**src/rtl/xor_hash_pkg.sv**
```systemverilog
// Shared definitions for the XOR hash table update controller.
package xor_hash_pkg;

    // Controller mode: INIT sweeps the table to zero, RUN serves requests.
    typedef enum logic {
        ST_INIT = 1'b0,
        ST_RUN  = 1'b1
    } state_e;

    // Number of table entries addressed by an index of the given width.
    function automatic int unsigned depth_of(input int unsigned index_width);
        return 32'd1 << index_width;
    endfunction

endpackage

```
**src/rtl/xor_fwd_lane.sv**
```systemverilog
// One data lane: picks the freshest value of the addressed word and XORs the operand into it.
module xor_fwd_lane
    import xor_hash_pkg::*;
#(
    parameter int unsigned INDEX_WIDTH = 12,
    parameter int unsigned DATA_WIDTH  = 64
) (
    input  logic                   en_i,
    input  logic                   zero_base_i,
    input  logic [INDEX_WIDTH-1:0] req_index_i,
    input  logic [DATA_WIDTH-1:0]  operand_i,
    input  logic                   d1_en_i,
    input  logic [INDEX_WIDTH-1:0] d1_index_i,
    input  logic [DATA_WIDTH-1:0]  d1_data_i,
    input  logic                   d2_en_i,
    input  logic [INDEX_WIDTH-1:0] d2_index_i,
    input  logic [DATA_WIDTH-1:0]  d2_data_i,
    input  logic [DATA_WIDTH-1:0]  mem_data_i,
    output logic [DATA_WIDTH-1:0]  result_o
);

    logic [DATA_WIDTH-1:0] base;

    // Newest write wins: distance-1 over distance-2 over table read; sweep writes start from zero.
    always_comb begin
        base = mem_data_i;
        if (d2_en_i && (d2_index_i == req_index_i)) base = d2_data_i;
        if (d1_en_i && (d1_index_i == req_index_i)) base = d1_data_i;
        if (zero_base_i) base = '0;
        result_o = en_i ? (operand_i ^ base) : '0;
    end

endmodule

```
**src/rtl/xor_hash_update_ctrl.sv**
```systemverilog
// Read-modify-write controller for an XOR-accumulating table with a fixed 2-cycle write latency.
module xor_hash_update_ctrl
    import xor_hash_pkg::*;
#(
    parameter int unsigned NUM_MUL     = 4,
    parameter int unsigned INDEX_WIDTH = 12,
    parameter int unsigned DATA_WIDTH  = 64
) (
    input  logic                            clk,
    input  logic                            reset,
    input  logic                            in_valid,
    output logic                            in_ready,
    input  logic [INDEX_WIDTH-1:0]          in_index,
    input  logic [NUM_MUL-1:0]              in_mask,
    input  logic [NUM_MUL*DATA_WIDTH-1:0]   in_data,
    input  logic                            clear_req,
    output logic [INDEX_WIDTH-1:0]          rd_index,
    input  logic [NUM_MUL*DATA_WIDTH-1:0]   rd_out_update,
    output logic                            write_reg_0_valid,
    output logic [INDEX_WIDTH-1:0]          write_reg_0_index,
    output logic [NUM_MUL-1:0]              arbiter_result,
    output logic [NUM_MUL*DATA_WIDTH-1:0]   write_reg_11_xor,
    output logic [31:0]                     upd_count
);

    localparam int unsigned DEPTH = depth_of(INDEX_WIDTH);
    localparam logic [INDEX_WIDTH-1:0] LAST_IDX = INDEX_WIDTH'(DEPTH - 1);
    localparam int unsigned BW = NUM_MUL * DATA_WIDTH;

    state_e                 state_q, state_d;
    logic [INDEX_WIDTH-1:0] cnt_q, cnt_d;

    logic                   issue_run;
    logic [INDEX_WIDTH-1:0] issue_index;
    logic [NUM_MUL-1:0]     issue_mask;
    logic [BW-1:0]          issue_data;

    // Stage 1: request waiting for its table read data.
    logic                   s1_valid_q, s1_run_q;
    logic [INDEX_WIDTH-1:0] s1_index_q;
    logic [NUM_MUL-1:0]     s1_mask_q;
    logic [BW-1:0]          s1_data_q;

    // Stage 2: committed write on the outputs; stage 3: its one-cycle-delayed copy.
    logic [NUM_MUL-1:0]     arb_q, arb_d;
    logic [BW-1:0]          wdata_q, wdata_d;
    logic [INDEX_WIDTH-1:0] s2_index_q;
    logic [NUM_MUL-1:0]     s3_mask_q;
    logic [INDEX_WIDTH-1:0] s3_index_q;
    logic [BW-1:0]          s3_data_q;
    logic [31:0]            upd_q, upd_d;

    // Mode register and sweep counter.
    always_ff @(posedge clk or negedge reset) begin
        if (!reset) begin
            state_q <= ST_INIT;
            cnt_q   <= '0;
        end else begin
            state_q <= state_d;
            cnt_q   <= cnt_d;
        end
    end

    // Next mode: sweep every index once, a clear request restarts the sweep from index 0.
    always_comb begin
        state_d = state_q;
        cnt_d   = cnt_q;
        unique case (state_q)
            ST_INIT: begin
                if (clear_req) begin
                    cnt_d = '0;
                end else if (cnt_q == LAST_IDX) begin
                    state_d = ST_RUN;
                    cnt_d   = '0;
                end else begin
                    cnt_d = cnt_q + 1'b1;
                end
            end
            ST_RUN: begin
                if (clear_req) begin
                    state_d = ST_INIT;
                    cnt_d   = '0;
                end
            end
        endcase
    end

    // Issue stage: sweep writes and accepted requests share one pipeline.
    always_comb begin
        in_ready          = (state_q == ST_RUN) && !clear_req;
        issue_run         = (state_q == ST_RUN) && in_valid && in_ready;
        write_reg_0_valid = (state_q == ST_INIT) || issue_run;
        issue_index       = (state_q == ST_INIT) ? cnt_q : in_index;
        issue_mask        = (state_q == ST_INIT) ? '1 : in_mask;
        issue_data        = (state_q == ST_INIT) ? '0 : in_data;
        rd_index          = issue_index;
        write_reg_0_index = issue_index;
    end

    // Stage-2 inputs: lane enables and the count of committed requests.
    always_comb begin
        arb_d = s1_valid_q ? s1_mask_q : '0;
        upd_d = upd_q + 32'(s1_run_q);
    end

    for (genvar g = 0; g < NUM_MUL; g++) begin : g_lane
        xor_fwd_lane #(
            .INDEX_WIDTH (INDEX_WIDTH),
            .DATA_WIDTH  (DATA_WIDTH)
        ) u_lane (
            .en_i        (arb_d[g]),
            .zero_base_i (!s1_run_q),
            .req_index_i (s1_index_q),
            .operand_i   (s1_data_q[g*DATA_WIDTH +: DATA_WIDTH]),
            .d1_en_i     (arb_q[g]),
            .d1_index_i  (s2_index_q),
            .d1_data_i   (wdata_q[g*DATA_WIDTH +: DATA_WIDTH]),
            .d2_en_i     (s3_mask_q[g]),
            .d2_index_i  (s3_index_q),
            .d2_data_i   (s3_data_q[g*DATA_WIDTH +: DATA_WIDTH]),
            .mem_data_i  (rd_out_update[g*DATA_WIDTH +: DATA_WIDTH]),
            .result_o    (wdata_d[g*DATA_WIDTH +: DATA_WIDTH])
        );
    end

    // Pipeline registers; reset drops everything in flight.
    always_ff @(posedge clk or negedge reset) begin
        if (!reset) begin
            s1_valid_q <= 1'b0;
            s1_run_q   <= 1'b0;
            s1_index_q <= '0;
            s1_mask_q  <= '0;
            s1_data_q  <= '0;
            arb_q      <= '0;
            wdata_q    <= '0;
            s2_index_q <= '0;
            s3_mask_q  <= '0;
            s3_index_q <= '0;
            s3_data_q  <= '0;
            upd_q      <= '0;
        end else begin
            s1_valid_q <= write_reg_0_valid;
            s1_run_q   <= issue_run;
            s1_index_q <= issue_index;
            s1_mask_q  <= issue_mask;
            s1_data_q  <= issue_data;
            arb_q      <= arb_d;
            wdata_q    <= wdata_d;
            s2_index_q <= s1_index_q;
            s3_mask_q  <= arb_q;
            s3_index_q <= s2_index_q;
            s3_data_q  <= wdata_q;
            upd_q      <= upd_d;
        end
    end

    assign arbiter_result   = arb_q;
    assign write_reg_11_xor = wdata_q;
    assign upd_count        = upd_q;

endmodule

```
**config.mk**
```make
export PLATFORM = ihp-sg13g2
export DESIGN_NAME = xor_hash_update_ctrl
export DESIGN_NICKNAME = d
export VERILOG_FILES = /design/src/rtl/xor_hash_pkg.sv /design/src/rtl/xor_fwd_lane.sv /design/src/rtl/xor_hash_update_ctrl.sv
export SDC_FILE = /design/constraint.sdc
export NUM_CORES = 1
export LEC_CHECK = 0
export ABC_AREA = 1
export BUFFER_PORTS_ARGS = -buffer_cell sg13g2_buf_4
export CAP_MARGIN = 20
export CORE_MARGIN = 20
export CORE_UTILIZATION = 62
export CTS_BUF_LIST = sg13g2_buf_4
export DETAILED_ROUTE_END_ITERATION = 6
export PLACE_DENSITY_LB_ADDON = 0.3
export RECOVER_POWER = 100
export SYNTH_ARGS = -nofsm -noshare
export SYNTH_HDL_FRONTEND = slang
export SYNTH_HIERARCHICAL = 1
export SYNTH_SLANG_ARGS = --single-unit
export TNS_END_PERCENT = 5
```
**constraint.sdc**
```tcl
create_clock -name clk -period 5.3 [get_ports clk]
set_input_delay 0.265 -clock clk [delete_from_list [all_inputs] [get_ports clk]]
set_output_delay 0.265 -clock clk [all_outputs]
set_load 0.05 [all_outputs]
```
==> impl_results.md, run 1 <==
- Outcome: complete, but fails checks
- Failing checks: fanout limit
- HP Start: in_index[4]
- GRT Util Overall: 17.6%
- Critical path cell sequence: nand2_1 -> nor3_1 -> nand4_1 -> nor3_1 -> nand4_1 -> nor3_1 -> nand3_1 -> nor3_1 -> nand3_1 -> nor3_1 -> nand3_1 -> nand2_1
- DRT antenna net count: 0
- Fin util: 79.2%
- Worst Path Required: 5.80 ns
- Tcrit/Tclk final: 62.2%
- Antenna violations before repair: 0
- DRC: 0
- Xor/xnor share of the synthesized area: 1.60%
- Avg Inst Size Synth: 16.9 µm²
- Max incr delay on CP: 0.37 ns
- Max Fclk: 0.304 GHz
- Vias in the first global route: 39400
- Sequential fraction of the synthesis area: 54.2%
- Leakage: 2490 nW
- Slowest CP cell: nor3_1
- Congestion Overflow GR: 0
- Later-pin clock latency in the skew report: 0.63 ns
- Area grow syn2layout: 26.4%
- GPL Wtd Cong: 0.634
- Largest net degree at the start of global routing: 17
- Die X: 395 µm
- Hold Crit Depth: 3
- Worst-path fanout max: 5
- Setup CP Type: flop to flop
- Simple-gate portion of the synthesized area: 35.9%
- Post-CTS setup repair buffer count: 0
- Power per cell area: 138 nW/µm²
- Combinational family with the most area after synthesis: simple AND/OR/NAND/NOR gates
- CTS Buf Count: 193
- CTS Hold Buffers Added: 515
- Maximum vdd drop: 0.00270 V
- Vias per cell: 6.27
- Row cnt: 93
- N_diodes: 0
- Share of layout cells above drive strength 1: 20.5%
- Launch point of the worst path: upd_count[0]
- Die area: 156000 µm²
- N_taps: 0
- Clock sinks: 863
- Min-delay worst type: input port to flop
- Syn Std Cell Area: 78000 µm²
- Dpl hpwl: 144 mm
- Reg-to-reg startpoint: upd_count[0]
- Total power: 13.6 mW
- WL/cell: 33.8 µm
- First-pass GRT wire length: 314 mm
- RSZ-0062 raised after global routing: false
- Drt first pass iters: 5
- Crit path DAT: 3.79 ns
- Post-synthesis mux area share: 0%
- CP endpoint kind: flop
- Chip Height: 395 µm
- Tightest Pin Transition: 0.482 ns
- H-tree depth: 5
- Clock Skew: 0.0361 ns
- IO Count: 850
- Port bufs: 849
- Max-fanout violation count: 1
- Via Count: 40900
- TNS Setup: 0 ns
- Worst-path clk slew: 0.05 ns
- CTS Buffer Depth: 4
- PostCTS Resize Cnt: 0
- Slew Limit Fails: 0
- Routed WL: 220 mm
- Core Area: 125000 µm²
- Root Driver: buf_4
- Slew HR: 80.8%
- Post-synth top flop: dfrbpq_1
- Distinct cell type count after synthesis: 28
- R2R cell count: 12
- Compound-Gate Fraction of Synth Area: 0.514%
- Final setup fails: 0
- Mapped Cells: 4615
- Max Cap Viol: 0
- Syn. warnings: 7
- Type of origin of the critical path: flop
- Starting Density: 62.6%
- Nets: 6959
- Seq cells post-synth: 863
- DRT iter0 DRCs: 3584
- Syn_nets: 5147
- CTS tree: done
- Most frequent cell on the critical path: nor3_1
- Period minus WS final: 3.29 ns
- Final Hold Fails: 0
==> layout by cell type, fill, tap and decap left out, drive strengths merged <==
cell type,Yosys,final
a21o,7,7
a21oi,10,10
a221oi,7,7
a22oi,1,1
and2,4,4
and3,1,1
buf,242,1542
dfrbpq,863,863
dlygate4sd3,0,526
inv,320,401
nand2,1108,1108
nand2b,273,273
nand3,790,790
nand4,7,7
nor2,594,594
nor2b,276,276
nor3,14,14
o21ai,12,12
xnor2,38,38
xor2,48,48
==> cell families (layout without fill, tap and decap cells) <==
group,count (synthesis),in the layout
AOI/OAI and AO/OA,37,37
buffers and inverters,562,2469
DFF,863,863
xor gates and xnor gates,86,86
and+or+nand+nor,3067,3067
==> per-layer routing <==
layer	share of wire (%)	wire (µm)	track usage [%]
Metal5	0.10	229	0
Metal4	11	24600	3.80
Metal3	38	84400	23.8
Metal2	50	111000	45.2
==> where the power goes <==
part / switching (mW) / internal (mW)
logic: 0.929 / 0.659
registers: 0.00549 / 8.75
clock network: 1.73 / 1.51
total: 2.66 / 10.9
==> layout make-up <==
class | instances | area (µm²)
clock buffer | 209 | 3030
clock inverter | 81 | 479
timing repair buffer | 1859 | 22100
inverter | 320 | 1750
sequential | 863 | 42300
fill | 4543 | 26000
multi-input combinational | 3190 | 28900
==> state kept, by name, indices dropped and copies added, names as in the netlist <==
register	cells
s3_mask_q	4
s1_run_q	1
s1_data_q	256
s1_valid_q	1
s3_data_q	256
state_q	1
s2_index_q	12
upd_count	32
cnt_q	12
arbiter_result	4
s1_mask_q	4
s1_index_q	12
s3_index_q	12
write_reg_11_xor	256
==> synth_stat cells, drive strengths merged (4+ instances only) <==
cell	number	area (µm²)
a21oi	10	90.7
nor3	14	192
nand3	790	7170
nor2b	276	3390
nand4	7	76.2
nand2b	273	3780
nor2	594	4360
inv	320	1760
xnor2	38	552
and2	4	36.3
buf	242	4310
dfrbpq	863	42300
a221oi	7	102
xor2	48	697
nand2	1108	8970
o21ai	12	109
a21o	7	88.9
==> critical path, delay by kind of cell, from the launching register on <==
family | cells | cell delay [ns]
simple gates | 12 | 2.97
flops | 1 | 0.20
==> path summary, 6_finish.rpt <==
check,to,slack [ns]
setup / recovery,upd_count[31],2.01
max in group asynchronous,write_reg_11_xor[85],3.22
min in group asynchronous,s3_data_q[198],0.37
hold / removal,s1_index_q[4],0.06
hold reg to reg,s3_data_q[12],0.21
setup reg to reg,upd_count[31],2.01
==> stage by stage <==
step / instance area [µm²] / hold slack [ns] / setup slack, ns / cells
CTS: 101000 / 0.000627 / 2.84 / 6511
global route: 98600 / 0.00106 / 1.59 / 6522
global placement: 89500 / 0.196 / 2.98 / 5706
finish: 98600 / 0.0649 / 2.01 / 6522
floorplan: 78000 / 0.221 / 3.12 / 4615
detailed placement: 89500 / 0.197 / 2.87 / 5706
Note: power is estimated with default switching activity, not from simulation.
==> run 2, diff against run 1 <==
--- a/config.mk
+++ b/config.mk
@@ -5,11 +5,11 @@
 export SDC_FILE = /design/constraint.sdc
 export NUM_CORES = 1
 export LEC_CHECK = 0
-export ABC_AREA = 1
+export ABC_AREA = 0
 export BUFFER_PORTS_ARGS = -buffer_cell sg13g2_buf_4
 export CAP_MARGIN = 20
 export CORE_MARGIN = 20
-export CORE_UTILIZATION = 62
+export CORE_UTILIZATION = 56
 export CTS_BUF_LIST = sg13g2_buf_4
 export DETAILED_ROUTE_END_ITERATION = 6
 export PLACE_DENSITY_LB_ADDON = 0.3
==> constraint.sdc (replaced) <==
create_clock -name clk -period 3.12 [get_ports clk]
set_input_delay 0.156 -clock clk [delete_from_list [all_inputs] [get_ports clk]]
set_output_delay 0.156 -clock clk [all_outputs]
set_load 0.05 [all_outputs]
==> impl_results.md, run 2 <==
- Clock sinks: 863 (unchanged)
- Nets: 6048 (-13%)
- Slew Limit Fails: 0 (unchanged)
- Seq cells post-synth: 863 (unchanged)
- CTS Buffer Depth: 4 (unchanged)
- Tightest Pin Transition: 0.990 ns (+0.507 ns)
- N_diodes: 0 (unchanged)
- WL/cell: 40.7 µm (+21%)
- GRT Util Overall: 17.3% (-0.28 points)
- TNS Setup: 0 ns (unchanged)
- Via Count: 40300 (-1.4%)
- Metal3 wire len: 86.9 mm (+3.0%)
- Min-delay worst type: input port to flop
- Seq. cell area: 42300 µm² (unchanged)
- Slowest CP cell: nor4_1
- Most frequent cell on the critical path: buf_1
- Vias in the first global route: 37100 (-5.9%)
- Filler cells: 4262 (-6.2%)
- CP endpoint kind: flop
- Later-pin clock latency in the skew report: 0.63 ns (about the same)
- Sequential fraction of the synthesis area: 60.9% (+6.6 points)
- Leakage: 2590 nW (+4.2%)
- Final worst setup slack: 0.384 ns (-1.62 ns)
- Routed WL: 228 mm (+3.6%)
- Core Area: 122000 µm² (-1.7%)
- Share of layout cells above drive strength 1: 13.8% (-6.7 points)
- Worst slack at placement: 0.439 ns (-2.43 ns)
- Critical path cell sequence: buf_1 -> xnor2_1 -> nand4_1 -> nor4_1 -> buf_1 -> buf_1 -> a221oi_1 -> or3_1 -> a21oi_1
- Worst Path Required: 3.59 ns (-2.21 ns)
- DRT antenna net count: 0 (unchanged)
- Post-CTS setup repair buffer count: 0 (unchanged)
- Largest net degree at the start of global routing: 17 (unchanged)
- Non-Filler Instances: 5603 (-14%)
- Antenna violations before repair: 1 (+1)
- CTS Buf Count: 195 (+1.0%)
- Port bufs: 849 (unchanged)
- Avg Inst Size Synth: 19.6 µm² (+16%)
- Worst-path clk slew: 0.05 ns (about the same)
- Failing checks: fanout limit
- Clock Skew: 0.0445 ns (+0.00841 ns)
- Type of origin of the critical path: flop
- DRC: 0 (unchanged)
- PostCTS Resize Cnt: 0 (unchanged)
- Syn Std Cell Area: 69500 µm² (-11%)
- Metal4 WL post-DR: 29.9 mm (+21%)
- Final setup fails: 0 (unchanged)
- Area grow syn2layout: 36.9%
- N_taps: 0 (unchanged)
- Count leader, synth: dfrbpq_1
- Tcrit/Tclk final: 87.7% (+26 points)
- Yosys top cell by area: dfrbpq_1
- Dpl hpwl: 143 mm (-0.94%)
- Vias per cell: 7.20 (+15%)
- Drt first pass iters: 5 (unchanged)
- Worst-path fanout max: 8 (+3)
- DRT iter0 DRCs: 4159 (+16%)
- IO Count: 850 (unchanged)
- Power per cell area: 245 nW/µm² (+78%)
- Commonest cells in the netlist: dfrbpq_1, o21ai_1, nand2_1, and2_1, nor3_1
- Max Cap Viol: 0 (unchanged)
- Starting Density: 56.8% (-5.8 points)
- Die area: 154000 µm² (-1.2%)
- Setup CP Type: flop to flop
- First-pass GRT wire length: 305 mm (-2.7%)
- Die X: 392 µm (-0.62%)
- Max Fclk: 0.366 GHz (+20%)
- CTS tree: done
- Commonest non-fill, non-tap cell in the layout: buf_1
- Final Hold Fails: 0 (unchanged)
- Area of the multi-input gates: 24300 µm² (-16%)
- Crit path DAT: 3.21 ns (-0.58 ns)
- Most frequent cells in the layout: buf_1, dfrbpq_1, buf_4
- H-tree depth: 5 (unchanged)
- Distinct cell type count after synthesis: 29 (+3.6%)
- Max-fanout violation count: 1 (unchanged)
- Chip Height: 392 µm (-0.62%)
- Row cnt: 92 (-1.1%)
- Largest cells by area after synthesis: dfrbpq_1, o21ai_1, a221oi_1, or3_1, and2_1
- Maximum vdd drop: 0.00397 V (+47%)
- Slew HR: 60.5% (-20 points)
- Mapped Cells: 3537 (-23%)
- DP Cell Count: 4666 (-18%)
- Max incr delay on CP: 0.77 ns (+0.40 ns)
- GPL Wtd Cong: 0.636 (+0.33%)
- Root Driver: buf_4
- RSZ-0062 raised after global routing: false
- Syn. warnings: 7 (unchanged)
- Wl on Metal2: 111 mm (about the same)
- Post-synth top flop: dfrbpq_1
- Congestion Overflow GR: 0 (unchanged)
- Syn_nets: 4069 (-21%)
- Synth top area share: 60.9% (+6.6 points)
- Outcome: complete, but fails checks
- R2r setup slk: 0.38 ns (-1.62 ns)
- Period minus WS final: 2.74 ns (-0.558 ns)
run 2: cell types whose count changed in the layout (fill, tap and decap cells not counted), sizes merged, moves of 95 or more:
cell and delta:
inv -314, o21ai +504, nor2 -582, or3 +259
nand2 -834, a21oi +249, dlygate4sd3 +127, nand3 -770
buf +95, nand2b -268, and2 +265, nor2b -273
nor3 +253, a221oi +249
run 2: cell families (layout without fill, tap and decap cells):
| kind of cell | count (synthesis) | after routing | synth area share [%] |
|---|---|---|---|
| AND/OR/NAND/NOR | 1176 | 1176 | 16.3 |
| multiplexers | 10 | 10 | 0.261 |
| XOR/XNOR | 144 | 144 | 3.01 |
| AO/OA/AOI/OAI | 1033 | 1033 | 15.5 |
| buffers and inverters | 311 | 2377 | 4.11 |
| flip-flops | 863 | 863 | 60.9 |
run 2: per-layer routing:
metal	vias up	part of all wire (%)	track usage [%]
Metal5	-	0.22	0.0264
Metal2	19500	49	44.3
Metal4	66	13	3.47
Metal1	17600	-	-
Metal3	3185	38	23.7
run 2: worst paths after layout:
check | start | end | cells after the start
setup / recovery | s1_index_q[8] | write_reg_11_xor[46] | 9
hold / removal | in_data[101] | s1_data_q[101] | 3
setup reg to reg | s1_index_q[8] | write_reg_11_xor[46] | 9
hold reg to reg | s1_index_q[7] | s2_index_q[7] | 0
max in group asynchronous | reset | s3_data_q[23] | 7
min in group asynchronous | reset | s1_data_q[218] | 3
run 2: power breakdown:
part           switching, mW  internal (mW)
Clock                   3.03           2.56
Combinational           1.59           1.19
Sequential            0.0147           14.9
Total                   4.64           18.6
run 2: final cells by class:
cell class	count	share of cell area (%)
inverter	12	0.0687
sequential	863	44.5
clock buffer	209	3.19
multi-input combinational	2363	25.6
timing repair buffer	2081	26.2
clock inverter	75	0.481
run 2: what timing repair did:
item                                    4_1_cts  5_1_grt
endpoints found under the hold margin       550      122
endpoints found under the setup margin        0        0
hold buffers                                531      122
run 2: worst max-delay path, delay by kind of cell (launching register included):
family,cells,cell delay [ns]
xor gates and xnor gates,1,0.13
AOI/OAI and AO/OA,2,0.29
DFF,1,0.30
and+or+nand+nor,3,1.11
buffers and inverters,3,0.78
run 2: metrics by stage:
stage                     util [%]  hold slack (ns)  power, mW  area, µm²
after global routing          77.7          -0.0175       23.8      95100
after detailed placement      68.1            0.195       17.2      83300
after floorplan                  -            0.209       16.3      69500
final                         77.7           0.0855       23.3      95100
after global placement        68.1            0.193       17.2      83300
after CTS                     78.0           0.0153       22.7      95500
==> run 3, diff against run 2 <==
--- a/config.mk
+++ b/config.mk
@@ -8,8 +8,10 @@
 export ABC_AREA = 0
 export BUFFER_PORTS_ARGS = -buffer_cell sg13g2_buf_4
 export CAP_MARGIN = 20
+export CELL_PAD_IN_SITES_DETAIL_PLACEMENT = 1
+export CELL_PAD_IN_SITES_GLOBAL_PLACEMENT = 1
 export CORE_MARGIN = 20
-export CORE_UTILIZATION = 56
+export CORE_UTILIZATION = 46
 export CTS_BUF_LIST = sg13g2_buf_4
 export DETAILED_ROUTE_END_ITERATION = 6
 export PLACE_DENSITY_LB_ADDON = 0.3
==> constraint.sdc (replaced) <==
create_clock -name clk -period 3.12 [get_ports clk]
set_input_delay 0.312 -clock clk [delete_from_list [all_inputs] [get_ports clk]]
set_output_delay 0.312 -clock clk [all_outputs]
set_load 0.05 [all_outputs]
==> impl_results.md, run 3 (synthesized netlist as in run 2, its figures left out) <==
- Post-CTS setup repair buffer count: 0 (unchanged)
- Area grow syn2layout: 33.2%
- Via Count: 38200 (-5.3%)
- R2R cell count: 10 (+1)
- Dpl hpwl: 156 mm (+8.9%)
- CP top delay family: buffers and inverters
- DRT iter0 DRCs: 2995 (-28%)
- Final setup fails: 0 (unchanged)
- HP Start: rd_out_update[158]
- Final design area excluding fillers: 92500 µm² (-2.7%)
- TNS Setup: 0 ns (unchanged)
- Die area: 184000 µm² (+19%)
- Max Cap Viol: 0 (unchanged)
- Core Area: 150000 µm² (+22%)
- Worst path bufs/invs: 4 (+1)
- Slew Limit Fails: 0 (unchanged)
- DRC: 0 (unchanged)
- RSZ-0062 raised after global routing: false
- Later-pin clock latency in the skew report: 0.65 ns (+0.02 ns)
- Max incr delay on CP: 0.52 ns (-0.25 ns)
- N_diodes: 0 (unchanged)
- Period minus WS final: 2.60 ns (-0.132 ns)
- First-pass GRT wire length: 322 mm (+5.5%)
- H-tree depth: 5 (unchanged)
- P_int: 18.5 mW (-0.50%)
- Max Fclk: 0.384 GHz (+5.1%)
- Port bufs: 849 (unchanged)
- Vias in the first global route: 37600 (+1.5%)
- Setup CP Type: flop to flop
- Max-fanout violation count: 1 (unchanged)
- Clock sinks: 863 (unchanged)
- Root Driver: buf_4
- Critical path cell sequence: buf_1 -> xnor2_1 -> nand4_1 -> nor4_1 -> buf_1 -> buf_1 -> buf_1 -> a221oi_1 -> or3_1 -> a21oi_1
- Filler cells: 9057 (+110%)
- Reg-to-reg startpoint: s1_index_q[8]
- DRT antenna net count: 0 (unchanged)
- Worst Path Required: 3.61 ns (+0.02 ns)
- Chip Height: 429 µm (+9.3%)
- Congestion Overflow GR: 0 (unchanged)
- Row cnt: 102 (+11%)
- Power per cell area: 251 nW/µm² (+2.7%)
- GPL Wtd Cong: 0.619 (-2.7%)
- Non-Filler Instances: 5454 (-2.7%)
- Worst-path clk slew: 0.05 ns (about the same)
- Most frequent cells in the layout: buf_1, dfrbpq_1, buf_4
- R2r setup slk: 0.52 ns (+0.13 ns)
- Hold Crit Depth: 4 (+1)
- N_taps: 0 (unchanged)
- CTS Buf Count: 201 (+3.1%)
- Clock Skew: 0.0487 ns (+0.00421 ns)
- Largest net degree at the start of global routing: 17 (unchanged)
- Slowest CP cell: nor4_1
- Worst-path fanout max: 8 (unchanged)
- Tightest Pin Transition: 0.643 ns (-0.347 ns)
- Final hold slack: 0.0721 ns (-0.0133 ns)
- Type of origin of the critical path: flop
- Min-delay worst type: input port to flop
- Tcrit/Tclk final: 83.4% (-4.2 points)
- Nets: 5895 (-2.5%)
- Leakage: 3700 nW (+43%)
- R2R Path End: write_reg_11_xor[163]
- Maximum vdd drop: 0.00708 V (+78%)
- Sequential power share: 64.1% (about the same)
- Share of layout cells above drive strength 1: 14.2% (+0.43 points)
- Total power: 23.2 mW (about the same)
- Routed WL: 238 mm (+4.4%)
- Die X: 429 µm (+9.3%)
- Starting Density: 46.4% (-10 points)
- WL/cell: 43.7 µm (+7.3%)
- Hold EP: write_reg_11_xor[158]
- Clock power frac: 24.4% (+0.4 points)
- CP endpoint kind: flop
- GRT Util Overall: 15.4% (-1.9 points)
- Combinational fraction of design power: 11.5% (-0.5 points)
- Slew HR: 74.4% (+14 points)
- PostCTS Resize Cnt: 0 (unchanged)
- CTS tree: done
- Final Hold Fails: 0 (unchanged)
- CTS Buffer Depth: 4 (unchanged)
- Most frequent cell on the critical path: buf_1
- Sw Share: 20.3% (+0.33 points)
- DP Cell Count: 4670 (+0.086%)
- Drt first pass iters: 5 (unchanged)
- Outcome: complete, but fails checks
- Net Sw Power: 4.71 mW (+1.6%)
- Commonest non-fill, non-tap cell in the layout: buf_1
- Crit path DAT: 3.09 ns (-0.12 ns)
- Placed cell area: 83300 µm² (about the same)
- IO Count: 850 (unchanged)
- Antenna violations before repair: 0 (-1)
- Failing checks: fanout limit
- Vias per cell: 7.00 (-2.7%)
-- run 3: what timing repair did --
item / in CTS / in global routing
setup endpoints to repair: 0 / 0
hold endpoints to repair: 423 / 76
hold buffers: 414 / 76
-- run 3: metrics by stage --
stage / util (%) / setup WS [ns]
after global placement: 55.6 / 0.820
after global routing: 61.8 / 0.289
final: 61.8 / 0.516
after detailed placement: 55.6 / 0.640
after floorplan: - / 1.63
after CTS: 62.5 / 0.617
-- run 3: area by class of cell --
type	count	area, µm²	area share [%]
Timing Repair Buffer	1922	22300	24.1
Inverter	12	65.3	0.0706
Sequential cell	863	42300	45.7
Clock buffer	209	3030	3.28
Clock inverter	85	530	0.573
Multi-Input combinational cell	2363	24300	26.3
-- run 3: tightest hold or removal path, stage by stage --
cell and delay [ns]:
buf_4 0.07, a221oi_1 0.09, o21ai_1 0.10, a21oi_1 0.06
-- run 3: worst max path at each step --
stage / startpoint / end / slack [ns] / cells after the start
after global routing: s1_index_q[8] / write_reg_11_xor[163] / 0.29 / 10
after global placement: s1_index_q[8] / write_reg_11_xor[166] / 0.82 / 10
after CTS: s1_index_q[8] / write_reg_11_xor[180] / 0.62 / 10
after detailed placement: s1_index_q[8] / write_reg_11_xor[163] / 0.64 / 10
after floorplan: s1_index_q[1] / write_reg_11_xor[100] / 1.63 / 8
final: s1_index_q[8] / write_reg_11_xor[163] / 0.52 / 10
-- run 3: metal layers --
| layer | vias to the layer above | part of all wire [%] | wire length, µm | track usage, % |
|---|---|---|---|---|
| Metal1 | 17300 | - | - | - |
| Metal2 | 19100 | 54 | 128000 | 40.1 |
| Metal3 | 1773 | 39 | 92600 | 21.7 |
| Metal4 | 31 | 7.4 | 17500 | 1.57 |
| Metal5 | - | 0.19 | 458 | 0.0479 |
-- run 3: power groups by stage --
stage,registers [mW],logic [mW],clock network [mW]
floorplan,15.1,1.19,0
global placement,15.1,2.09,0
detailed placement,15.1,2.15,0
CTS,14.9,2.50,5.40
global route,14.9,2.86,6.07
finish,14.9,2.68,5.67
